File: src/rtl/vga_timing_gen.sv
// vga_timing_gen: parametrised raster timing generator with pause, line-compare and frame interrupts
// clk, rst_n (sync, active-low), en (advance/freeze timing state)
// line_cmp/line_irq_en: raster-compare line and its enable; line_ack/frame_ack clear the sticky flags
// x/y: registered pixel/line counters; hsync/vsync/blank: registered decode of x/y, one clk behind them
// frame_count: completed frames; line_irq/frame_irq: sticky flags; irq: their OR
module vga_timing_gen #(
  parameter int H_ACTIVE = 1024,
  parameter int H_FP = 48,
  parameter int H_SYNC = 104,
  parameter int H_BP = 152,
  parameter int V_ACTIVE = 768,
  parameter int V_FP = 3,
  parameter int V_SYNC = 4,
  parameter int V_BP = 23,
  parameter logic HSYNC_POL = 1'b0,
  parameter logic VSYNC_POL = 1'b1,
  parameter int XW = 11,
  parameter int YW = 10
) (
  input  logic          clk,
  input  logic          rst_n,
  input  logic          en,
  input  logic [YW-1:0] line_cmp,
  input  logic          line_irq_en,
  input  logic          line_ack,
  input  logic          frame_ack,
  output logic [XW-1:0] x,
  output logic [YW-1:0] y,
  output logic          hsync,
  output logic          vsync,
  output logic          blank,
  output logic [15:0]   frame_count,
  output logic          line_irq,
  output logic          frame_irq,
  output logic          irq
);
  localparam int H_TOTAL = H_ACTIVE + H_FP + H_SYNC + H_BP;
  localparam int V_TOTAL = V_ACTIVE + V_FP + V_SYNC + V_BP;
  localparam logic [XW-1:0] X_LAST = XW'(H_TOTAL - 1);
  localparam logic [XW-1:0] X_LINE = XW'(H_ACTIVE - 1);
  localparam logic [XW-1:0] X_ACT = XW'(H_ACTIVE);
  localparam logic [XW-1:0] X_HS0 = XW'(H_ACTIVE + H_FP);
  localparam logic [XW-1:0] X_HS1 = XW'(H_ACTIVE + H_FP + H_SYNC);
  localparam logic [YW-1:0] Y_LAST = YW'(V_TOTAL - 1);
  localparam logic [YW-1:0] Y_ACT = YW'(V_ACTIVE);
  localparam logic [YW-1:0] Y_VS0 = YW'(V_ACTIVE + V_FP);
  localparam logic [YW-1:0] Y_VS1 = YW'(V_ACTIVE + V_FP + V_SYNC);
  logic x_wrap, frame_hit, line_hit;
  assign x_wrap = x == X_LAST;
  assign frame_hit = en && x_wrap && y == Y_LAST;
  assign line_hit = en && line_irq_en && x == X_LINE && y == line_cmp;
  assign irq = line_irq | frame_irq;
  always_ff @(posedge clk) begin
    if (!rst_n) begin
      x <= '0;
      y <= '0;
      hsync <= !HSYNC_POL;
      vsync <= !VSYNC_POL;
      blank <= 1'b1;
      frame_count <= '0;
      line_irq <= 1'b0;
      frame_irq <= 1'b0;
    end else begin
      if (en) begin
        x <= x_wrap ? '0 : x + 1'b1;
        if (x_wrap) y <= (y == Y_LAST) ? '0 : y + 1'b1;
        hsync <= (x >= X_HS0 && x < X_HS1) ? HSYNC_POL : !HSYNC_POL;
        vsync <= (y >= Y_VS0 && y < Y_VS1) ? VSYNC_POL : !VSYNC_POL;
        blank <= (x >= X_ACT) || (y >= Y_ACT);
        if (frame_hit) frame_count <= frame_count + 1'b1;
      end
      // a set on the same edge as its ack wins
      line_irq <= line_hit | (line_irq & ~line_ack);
      frame_irq <= frame_hit | (frame_irq & ~frame_ack);
    end
  end
endmodule

File: config.mk
export PLATFORM = asap7
export DESIGN_NAME = vga_timing_gen
export DESIGN_NICKNAME = d
export VERILOG_FILES = /design/src/rtl/vga_timing_gen.sv
export SDC_FILE = /design/constraint.sdc
export NUM_CORES = 1
export LEC_CHECK = 0
export BUFFER_PORTS_ARGS = -buffer_cell BUFx2_ASAP7_75t_R
export CAP_MARGIN = 25
export CORE_UTILIZATION = 45
export CORNER = TC
export DETAILED_ROUTE_END_ITERATION = 6
export PLACE_DENSITY = 0.68
export RECOVER_POWER = 25
export SETUP_SLACK_MARGIN = 20.0
export SYNTH_ARGS = -nofsm -noshare
export SYNTH_HDL_FRONTEND = slang
export SYNTH_SLANG_ARGS = --single-unit
export TNS_END_PERCENT = 10
File: constraint.sdc
# times in ps, capacitances in fF
create_clock -name clk -period 347 [get_ports clk]
set_input_delay 34.7 -clock clk [delete_from_list [all_inputs] [get_ports clk]]
set_output_delay 34.7 -clock clk [all_outputs]
set_load 2 [all_outputs]
==> impl_metrics.env, run 1 <==
export IMPL_dr_pass1_iters=3
export IMPL_pre_cts_slack_ps=38.6
export IMPL_leakage_nw=40.4
export IMPL_dr_wl_m3_um=304
export IMPL_clock_latency_ps=54
export IMPL_drive_gt1_frac=0.413
export IMPL_ctsHoldBuffers=0
export IMPL_p_per_area_nw_per_um2=5460
export IMPL_tightest_slew_ps=113
export IMPL_min_period_over_period=0.898
export IMPL_synth_cell_type_count=25
export IMPL_syn2layout_area_growth_pct=21.5
export IMPL_wl_m2_um=277
export IMPL_synth_fp_nets=292
export IMPL_maxSlewHeadroom=0.648
export IMPL_place_hpwl_um=534
export IMPL_wl_per_cell_um=1.66
export IMPL_grt_pass1_vias=2535
export IMPL_post_route_min_period_ps=312
export IMPL_drc=0
export IMPL_clock_sinks=42
export IMPL_grt_overflow=0
export IMPL_cts_clk_slew_worst_paths_ps=37
export IMPL_io_buffers=58
export IMPL_clock_root_buffer="BUFx2"
export IMPL_finalHoldViolations=0
export IMPL_grt_pass1_wl_mm=1.12
export IMPL_final_cell_mix="BUFx2, INVx1, DFFHQNx1, XNOR2x2"
export IMPL_cts_buffers=5
export IMPL_synth_yosys_seq_area_share=0.362
export IMPL_finalSetupTns_ps=0
export IMPL_grt_usage=0.0755
export IMPL_initial_core_util=0.468
export IMPL_rsz0062_at_grt="false"
export IMPL_cts_setup_buffers=0
export IMPL_report_final_setup_viol=0
export IMPL_vias=2689
export IMPL_hold_end="frame_irq"
export IMPL_p_int_uw=172
export IMPL_num_rows=31
export IMPL_fmaxAchievable_mhz=3210
export IMPL_vias_per_cell=6.54
export IMPL_antenna_left=0
export IMPL_cts_tree="built"
export IMPL_clkPwrFrac=0.286
export IMPL_p_comb_frac=0.074
export IMPL_cp_end_kind="flop"
export IMPL_cp_arrival_ps=365
export IMPL_syn_instance_count=276
export IMPL_grt_start_max_net_pins=31
export IMPL_ys_warn_count=1
export IMPL_p_switching_uw=52.4
export IMPL_fin_skew_ps=4.70
export IMPL_ir_drop_uv=1480
export IMPL_worstSetupPathType="reg2reg"
export IMPL_fillers=437
export IMPL_seq_power_share=0.640
export IMPL_postCtsResizedCells=0
export IMPL_totalWireLength_um=684
export IMPL_dr_wl_m4_um=71
export IMPL_hold_depth=3
export IMPL_netlist_area_sq_um=33.8
export IMPL_worstRegToRegCells=5
export IMPL_synth_area_leaders="DFFHQNx1, XNOR2x2, INVx1, AND3x1, OR4x1"
export IMPL_ioPinCount=59
export IMPL_cts_path_max_buffers=2
export IMPL_crit_required_ps=400
export IMPL_drtIter0Drc=66
export IMPL_r2r_start="x[3]"
export IMPL_core_area_sq_um=72.3
export IMPL_fp_dieH_um=10.7
export IMPL_gp_congestion=0.535
export IMPL_ys_ff_latch=42
export IMPL_yosys_area_top_type="DFFHQNx1"
export IMPL_fin_ws_ps=35.3
export IMPL_layout_commonest_cell="BUFx2"
export IMPL_hold_class="in2reg"
export IMPL_drv_slew=0
export IMPL_avgSynthCellArea_sq_um=0.123
export IMPL_yosysTopAreaCellShare=0.362
export IMPL_cp_start_kind="flop"
export IMPL_htree_levels=2
export IMPL_die_area_sq_um=114
export IMPL_path_max_fanout=24
export IMPL_rr_endpoint="frame_count[3]"
export IMPL_antennaDiodeCount=0
export IMPL_nets=365
export IMPL_status="completed"
export IMPL_die_w_um=10.7
export IMPL_hold_start="frame_ack"
export IMPL_reg2reg_slack_ps=35
export IMPL_drv_cap=0
export IMPL_p_sw_frac=0.233
[cell usage after synthesis]
cell      number
BUFx6f         1
AO22x1         1
NAND2x1       16
OA21x2         2
OR4x1         14
OA211x2       12
AO21x1        10
AND5x1         4
AO31x2         2
AND4x1         4
DFFHQNx1      42
BUFx3          3
OAI21x1       10
BUFx2          9
XNOR2x2       19
AND2x2        12
INVx1         46
INVx2          1
OR4x2          1
AOI21x1        3
OR3x1         14
AND3x1        18
OR2x2         10
OR5x1         12
NOR2x1        10
[power by group through the flow]
stage                     sequential [mW]  combinational, mW  clock (mW)
after detailed placement            0.150             0.0167           0
after CTS                           0.144             0.0167      0.0648
final                               0.144             0.0166      0.0642
after global placement              0.150             0.0166           0
after floorplan                     0.151             0.0103           0
after global routing                0.144             0.0174      0.0689
[stage by stage]
| step | instance area, sq um | hold WS (ps) | power [mW] | std cells | util |
|---|---|---|---|---|---|
| finish | 41.1 | 2.22 | 0.225 | 411 | 0.568 |
| global route | 41.1 | 0.538 | 0.230 | 411 | 0.568 |
| CTS | 41.1 | 1.08 | 0.225 | 410 | 0.568 |
| detailed placement | 40.6 | 60.6 | 0.167 | 403 | 0.561 |
| global placement | 40.6 | 59.9 | 0.167 | 403 | 0.561 |
| floorplan | 33.8 | 48.7 | 0.161 | 276 | - |
[how the worst max path moves through the flow]
stage                     start              end  slack, ps  cells after the start
final                      x[3]   frame_count[3]         35                      5
after global routing       y[9]  frame_count[11]         27                      5
after CTS                  x[4]         line_irq         37                      6
after detailed placement   y[9]   frame_count[1]         39                      6
after global placement     x[4]         line_irq         40                      6
after floorplan            x[3]   frame_count[4]         21                      7
[cells by family (layout without fill, tap and decap cells)]
group,count (synthesis),after routing,synth area share
XOR/XNOR,19,19,0.0900
buffers and inverters,60,133,0.0926
flip-flops,42,42,0.362
AND/OR/NAND/NOR,115,115,0.320
AO/OA/AOI/OAI,40,40,0.136
[worst max-delay path, cell delays in order, from the launching register on]
cell      delay [ps]
DFFHQNx1          59
OR2x2             28
OR5x1             53
OR4x2             84
OA211x2           55
AO21x1            23
[sequential cells by signal, summed over array words and instances (netlist names)]
register,flops
frame_count,16
x,11
y,10
blank,1
frame_irq,1
hsync,1
line_irq,1
vsync,1
[per-layer routing]
layer	vias to the layer above	share of wire	track usage
M1	1085	-	-
M2	1415	0.40	0.173
M3	156	0.44	0.141
M4	33	0.10	0.0310
M5	0	0.044	0.0251
M6	0	0	0
M7	-	0	0
[cell type report]
class                           count  area (sq um)  share of cell area
Timing Repair Buffer               79          6.02               0.147
Clock buffer                        7         0.510              0.0124
Sequential cell                    42          12.2               0.298
Inverter                           47          2.06              0.0500
Tap cell                           62          1.81              0.0440
Multi-Input combinational cell    174          18.5               0.449
No activity file was read; power rests on OpenSTA's default activity.
==> run 2: changes to the inputs <==
==> constraint.sdc (replaced) <==
# times in ps, capacitances in fF
create_clock -name clk -period 347 [get_ports clk]
set_input_delay 17.35 -clock clk [delete_from_list [all_inputs] [get_ports clk]]
set_output_delay 17.35 -clock clk [all_outputs]
set_load 2 [all_outputs]
==> run 2 against run 1 <==
Combinational power fell by 5%. Die area did not move. Largest cell class unchanged. Critical endpoint is now frame_count[4]. Sequential power barely moved. Largest power group unchanged.
==> impl_metrics.env, run 2 (synthesis gave the netlist of run 1 again) <==
export IMPL_leakage_nw=39.0
export IMPL_antenna_left=0
export IMPL_fin_ws_ps=34.8
export IMPL_cp_start_kind="flop"
export IMPL_postLayoutCoreUtil=0.560
export IMPL_p_switching_uw=54.3
export IMPL_cts_clk_slew_worst_paths_ps=37
export IMPL_timing_critical_path_from="x[2]"
export IMPL_nets=355
export IMPL_drtIter0Drc=36
export IMPL_m3_usage=0.134
export IMPL_grt_pass1_wl_mm=1.09
export IMPL_vias_per_cell=6.54
export IMPL_p_per_area_nw_per_um2=5930
export IMPL_min_period_over_period=0.900
export IMPL_seqCellArea_sq_um=12.2
export IMPL_clock_latency_ps=55
export IMPL_layout_commonest_cell="BUFx2"
export IMPL_rr_endpoint="frame_count[4]"
export IMPL_pre_cts_slack_ps=42.2
export IMPL_drv_cap=0
export IMPL_top_register="frame_count"
export IMPL_fmaxAchievable_mhz=3200
export IMPL_fillers=420
export IMPL_place_inst=390
export IMPL_p_sw_frac=0.226
export IMPL_drive_gt1_frac=0.400
export IMPL_m4_usage=0.0285
export IMPL_clock_sinks=42
export IMPL_grt_pass1_vias=2437
export IMPL_dr_wl_m4_um=77
export IMPL_totalWireLength_um=674
export IMPL_die_w_um=10.7
export IMPL_gp_congestion=0.530
export IMPL_worstRegToRegCells=6
export IMPL_hold_depth=3
export IMPL_syn2layout_area_growth_pct=19.8
export IMPL_wl_m2_um=266
export IMPL_status="completed"
export IMPL_wl_per_cell_um=1.68
export IMPL_reg2reg_slack_ps=35
export IMPL_layoutNonFillerInstCount=402
export IMPL_post_route_min_period_ps=312
export IMPL_core_area_sq_um=72.3
export IMPL_final_cell_area_sq_um=40.5
export IMPL_io_buffers=58
export IMPL_fin_skew_ps=5.20
export IMPL_largest_reg_flops=16
export IMPL_drv_slew=0
export IMPL_path_max_fanout=25
export IMPL_vias=2629
export IMPL_rsz0062_at_grt="false"
export IMPL_ir_drop_uv=1520
export IMPL_globalRoutem2Util=0.178
export IMPL_grt_overflow=0
export IMPL_drc=0
export IMPL_place_hpwl_um=513
export IMPL_maxSlewHeadroom=0.500
export IMPL_cts_path_max_buffers=2
export IMPL_finalHoldViolations=0
export IMPL_final_cell_mix="BUFx2, INVx1, DFFHQNx1, XNOR2x2, AND3x1"
export IMPL_grt_start_max_net_pins=46
export IMPL_r2r_start="x[2]"
export IMPL_clock_root_buffer="BUFx2"
export IMPL_p_int_uw=186
export IMPL_p_comb_frac=0.065
export IMPL_worstSetupPathType="reg2reg"
export IMPL_dr_wl_m3_um=301
export IMPL_ioPinCount=59
export IMPL_hold_start="en"
export IMPL_cp_arrival_ps=353
export IMPL_dpl_instance_area_sq_um=39.5
export IMPL_cts_buffers=5
export IMPL_hold_class="in2reg"
export IMPL_die_area_sq_um=114
export IMPL_postCtsResizedCells=0
export IMPL_fin_total_pwr_uw=240
export IMPL_htree_levels=2
export IMPL_initial_core_util=0.468
export IMPL_worst_hold_slack_ps=6.56
export IMPL_tightest_slew_ps=160
export IMPL_crit_required_ps=388
export IMPL_fp_dieH_um=10.7
export IMPL_clkPwrFrac=0.335
export IMPL_antennaDiodeCount=0
export IMPL_finalSetupTns_ps=0
export IMPL_grt_usage=0.0739
export IMPL_cts_tree="built"
export IMPL_grt_busiest_layer="M2"
export IMPL_multi_input_area_sq_um=18.5
export IMPL_largestRegisters="frame_count x16, x x11, y x10"
export IMPL_num_rows=31
export IMPL_seq_power_share=0.600
export IMPL_hold_end="vsync"
export IMPL_cp_end_kind="flop"
export IMPL_dr_pass1_iters=2
export IMPL_report_final_setup_viol=0
run 2: worst max-delay path by stage:
stage	end	slack, ps	cells past startpoint
final	frame_count[4]	35	6
after global routing	frame_count[4]	28	6
after CTS	frame_count[4]	38	6
after detailed placement	y[7]	42	6
after global placement	line_irq	43	6
after floorplan	frame_count[4]	21	7
run 2: power groups by stage:
stage               Clock [mW]  Combinational, mW  Sequential (mW)
floorplan                    0             0.0103            0.151
global placement             0             0.0150            0.151
detailed placement           0             0.0151            0.151
CTS                     0.0815             0.0159            0.144
global route            0.0852             0.0166            0.144
finish                  0.0806             0.0157            0.144
run 2: what timing repair did:
action	4_1_cts	5_1_grt
endpoints found under the hold margin	2	0
setup buffers	0	0
hold buffers	4	0
run 2: worst max-delay path, stage by stage, from the launching register on:
cell,delay [ps]
DFFHQNx1,72
OR2x2,32
OR5x1,54
OR4x2,49
BUFx6f,28
OR4x1,45
NAND2x1,12
run 2: layer usage:
metal  part of all wire  up-vias
M3                 0.45      161
M6                    0        0
M5                0.042        0
M4                 0.11       34
M7                    0        -
M2                 0.39     1368
M1                    -     1066
run 2: area by class of cell:
cell class                      count  share of cell area
Sequential cell                    42               0.302
Inverter                           47              0.0511
Multi-Input combinational cell    174               0.455
Tap cell                           62              0.0446
Clock buffer                        8              0.0187
Timing Repair Buffer               69               0.128
==> run 3: changes to the inputs <==
--- a/config.mk
+++ b/config.mk
@@ -7,11 +7,12 @@
 export LEC_CHECK = 0
 export BUFFER_PORTS_ARGS = -buffer_cell BUFx2_ASAP7_75t_R
 export CAP_MARGIN = 25
-export CORE_UTILIZATION = 45
+export CELL_PAD_IN_SITES_DETAIL_PLACEMENT = 1
+export CELL_PAD_IN_SITES_GLOBAL_PLACEMENT = 1
+export CORE_UTILIZATION = 42
 export CORNER = TC
 export DETAILED_ROUTE_END_ITERATION = 6
-export PLACE_DENSITY = 0.68
-export RECOVER_POWER = 25
+export PLACE_DENSITY = 0.8
 export SETUP_SLACK_MARGIN = 20.0
 export SYNTH_ARGS = -nofsm -noshare
 export SYNTH_HDL_FRONTEND = slang
==> run 3 against run 2 <==
First-iteration DRC count increased by 83%. Final cell count increased by 1.2%. Largest cell class unchanged. Cell area increased by 1.2%. Power increased by 6.8%. Sequential share of layout area decreased by 0.35 points. Critical path type unchanged. Clock-buffer cell count decreased by 1. Routed wire length increased by 8.5%. Global-route usage increased by 0.17 points.
==> impl_metrics.env, run 3 (synthesis gave the netlist of run 1 again) <==
export IMPL_ioPinCount=59
export IMPL_final_cell_area_sq_um=41.0
export IMPL_clkPwrFrac=0.375
export IMPL_largest_reg_flops=16
export IMPL_core_area_sq_um=77.0
export IMPL_antennaDiodeCount=0
export IMPL_cp_end_kind="flop"
export IMPL_place_inst=393
export IMPL_leakage_nw=39.6
export IMPL_num_rows=32
export IMPL_antenna_left=0
export IMPL_fmaxAchievable_mhz=3190
export IMPL_place_hpwl_um=562
export IMPL_cts_setup_buffers=0
export IMPL_min_period_over_period=0.905
export IMPL_cp_start_kind="flop"
export IMPL_syn2layout_area_growth_pct=21.2
export IMPL_top_register="frame_count"
export IMPL_worstSetupPathType="reg2reg"
export IMPL_dr_wl_m4_um=44
export IMPL_wl_per_cell_um=1.80
export IMPL_worstRegToRegCells=6
export IMPL_p_per_area_nw_per_um2=6270
export IMPL_clock_sinks=42
export IMPL_drtIter0Drc=66
export IMPL_cts_path_max_buffers=2
export IMPL_cts_buffers=5
export IMPL_gp_congestion=0.533
export IMPL_dr_pass1_iters=4
export IMPL_rsz0062_at_grt="false"
export IMPL_vias=2672
export IMPL_drv_slew=0
export IMPL_final_cell_mix="BUFx2, INVx1, DFFHQNx1, XNOR2x2, AND3x1"
export IMPL_fillers=600
export IMPL_drive_gt1_frac=0.405
export IMPL_hold_depth=4
export IMPL_layout_commonest_cell="BUFx2"
export IMPL_reg2reg_slack_ps=33
export IMPL_finalHoldViolations=0
export IMPL_vias_per_cell=6.57
export IMPL_drc=0
export IMPL_path_max_fanout=25
export IMPL_ir_drop_uv=1540
export IMPL_largestRegisters="frame_count x16, x x11, y x10"
export IMPL_finalSetupTns_ps=0
export IMPL_clock_root_buffer="BUFx2"
export IMPL_seq_power_share=0.561
export IMPL_status="completed"
export IMPL_path_cells="OR2x2, OR5x1, OR4x2, BUFx6f, OR4x1, NAND2x1"
export IMPL_initial_core_util=0.440
export IMPL_cp_slowest_cell="DFFHQNx1"
export IMPL_p_switching_uw=58.0
export IMPL_dpl_instance_area_sq_um=39.6
export IMPL_postLayoutCoreUtil=0.533
export IMPL_hold_class="in2reg"
export IMPL_fp_dieH_um=11.0
export IMPL_p_int_uw=199
export IMPL_die_w_um=11.0
export IMPL_fin_total_pwr_uw=257
export IMPL_grt_pass1_wl_mm=1.19
export IMPL_grt_start_max_net_pins=26
export IMPL_grt_usage=0.0756
export IMPL_top_layer="M7"
export IMPL_layoutNonFillerInstCount=407
export IMPL_post_route_min_period_ps=314
export IMPL_cts_tree="built"
export IMPL_p_comb_frac=0.064
export IMPL_maxSlewHeadroom=0.732
export IMPL_htree_levels=2
export IMPL_grt_overflow=0
export IMPL_cp_arrival_ps=357
export IMPL_io_buffers=58
export IMPL_slowest_delay_ps=73
export IMPL_wl_m2_um=314
export IMPL_totalWireLength_um=731
export IMPL_tightest_slew_ps=85.7
export IMPL_dr_wl_m3_um=336
export IMPL_die_area_sq_um=120
export IMPL_cts_clk_slew_worst_paths_ps=41
export IMPL_report_final_setup_viol=0
export IMPL_nets=358
export IMPL_grt_pass1_vias=2573
export IMPL_drv_cap=0
export IMPL_p_sw_frac=0.226
export IMPL_fin_skew_ps=6.30
export IMPL_clock_latency_ps=57
export IMPL_crit_required_ps=390
run 3: changes by cell type in the layout (fill, tap and decap cells not counted), sizes merged:
cell	before	now
BUF	77	79
INV	47	48
run 3: final cells by class:
| class | count | area, sq um | area share |
|---|---|---|---|
| Inverter | 47 | 2.07 | 0.0505 |
| Timing Repair Buffer | 72 | 5.42 | 0.132 |
| Tap cell | 64 | 1.87 | 0.0455 |
| Clock buffer | 7 | 0.875 | 0.0213 |
| Multi-Input combinational cell | 174 | 18.5 | 0.450 |
| Clock inverter | 1 | 0.0729 | 0.00178 |
| Sequential cell | 42 | 12.2 | 0.299 |
run 3: worst max-delay path: cells and delay by family (launching register included):
kind / cells / cell delay (ps)
AND/OR/NAND/NOR: 5 / 191
flip-flops: 1 / 73
buffers and inverters: 1 / 28
run 3: repair_timing:
action	CTS	global route
hold endpoints to repair	11	0
resized for setup	0	0
hold buffers	6	0
run 3: worst paths after layout:
check / startpoint / to
worst max-delay path: x[2] / frame_count[4]
worst min-delay path: line_cmp[1] / line_irq
worst max register to register: x[2] / frame_count[4]
worst min register to register: frame_count[13] / frame_count[13]
run 3: stage by stage:
step | hold WS [ps] | worst slack [ps]
2_1_floorplan | 31.3 | 20.8
3_3_place_gp | 47.3 | 41.6
3_5_place_dp | 47.6 | 41.2
4_1_cts | 6.60 | 37.0
5_1_grt | 3.29 | 26.8
6_report | 7.34 | 33.0
run 3: metal layers:
layer  vias to the layer above  GRT usage
M1                        1072          -
M2                        1432      0.172
M3                         126      0.143
M4                          37     0.0205
M5                           3     0.0343
M6                           2          0
M7                           -          0
run 3: power groups by stage:
stage | Combinational (mW) | Clock (mW) | Sequential, mW
floorplan | 0.0103 | 0 | 0.151
global placement | 0.0153 | 0 | 0.151
detailed placement | 0.0154 | 0 | 0.151
CTS | 0.0166 | 0.0979 | 0.144
global route | 0.0173 | 0.102 | 0.144
finish | 0.0165 | 0.0964 | 0.144
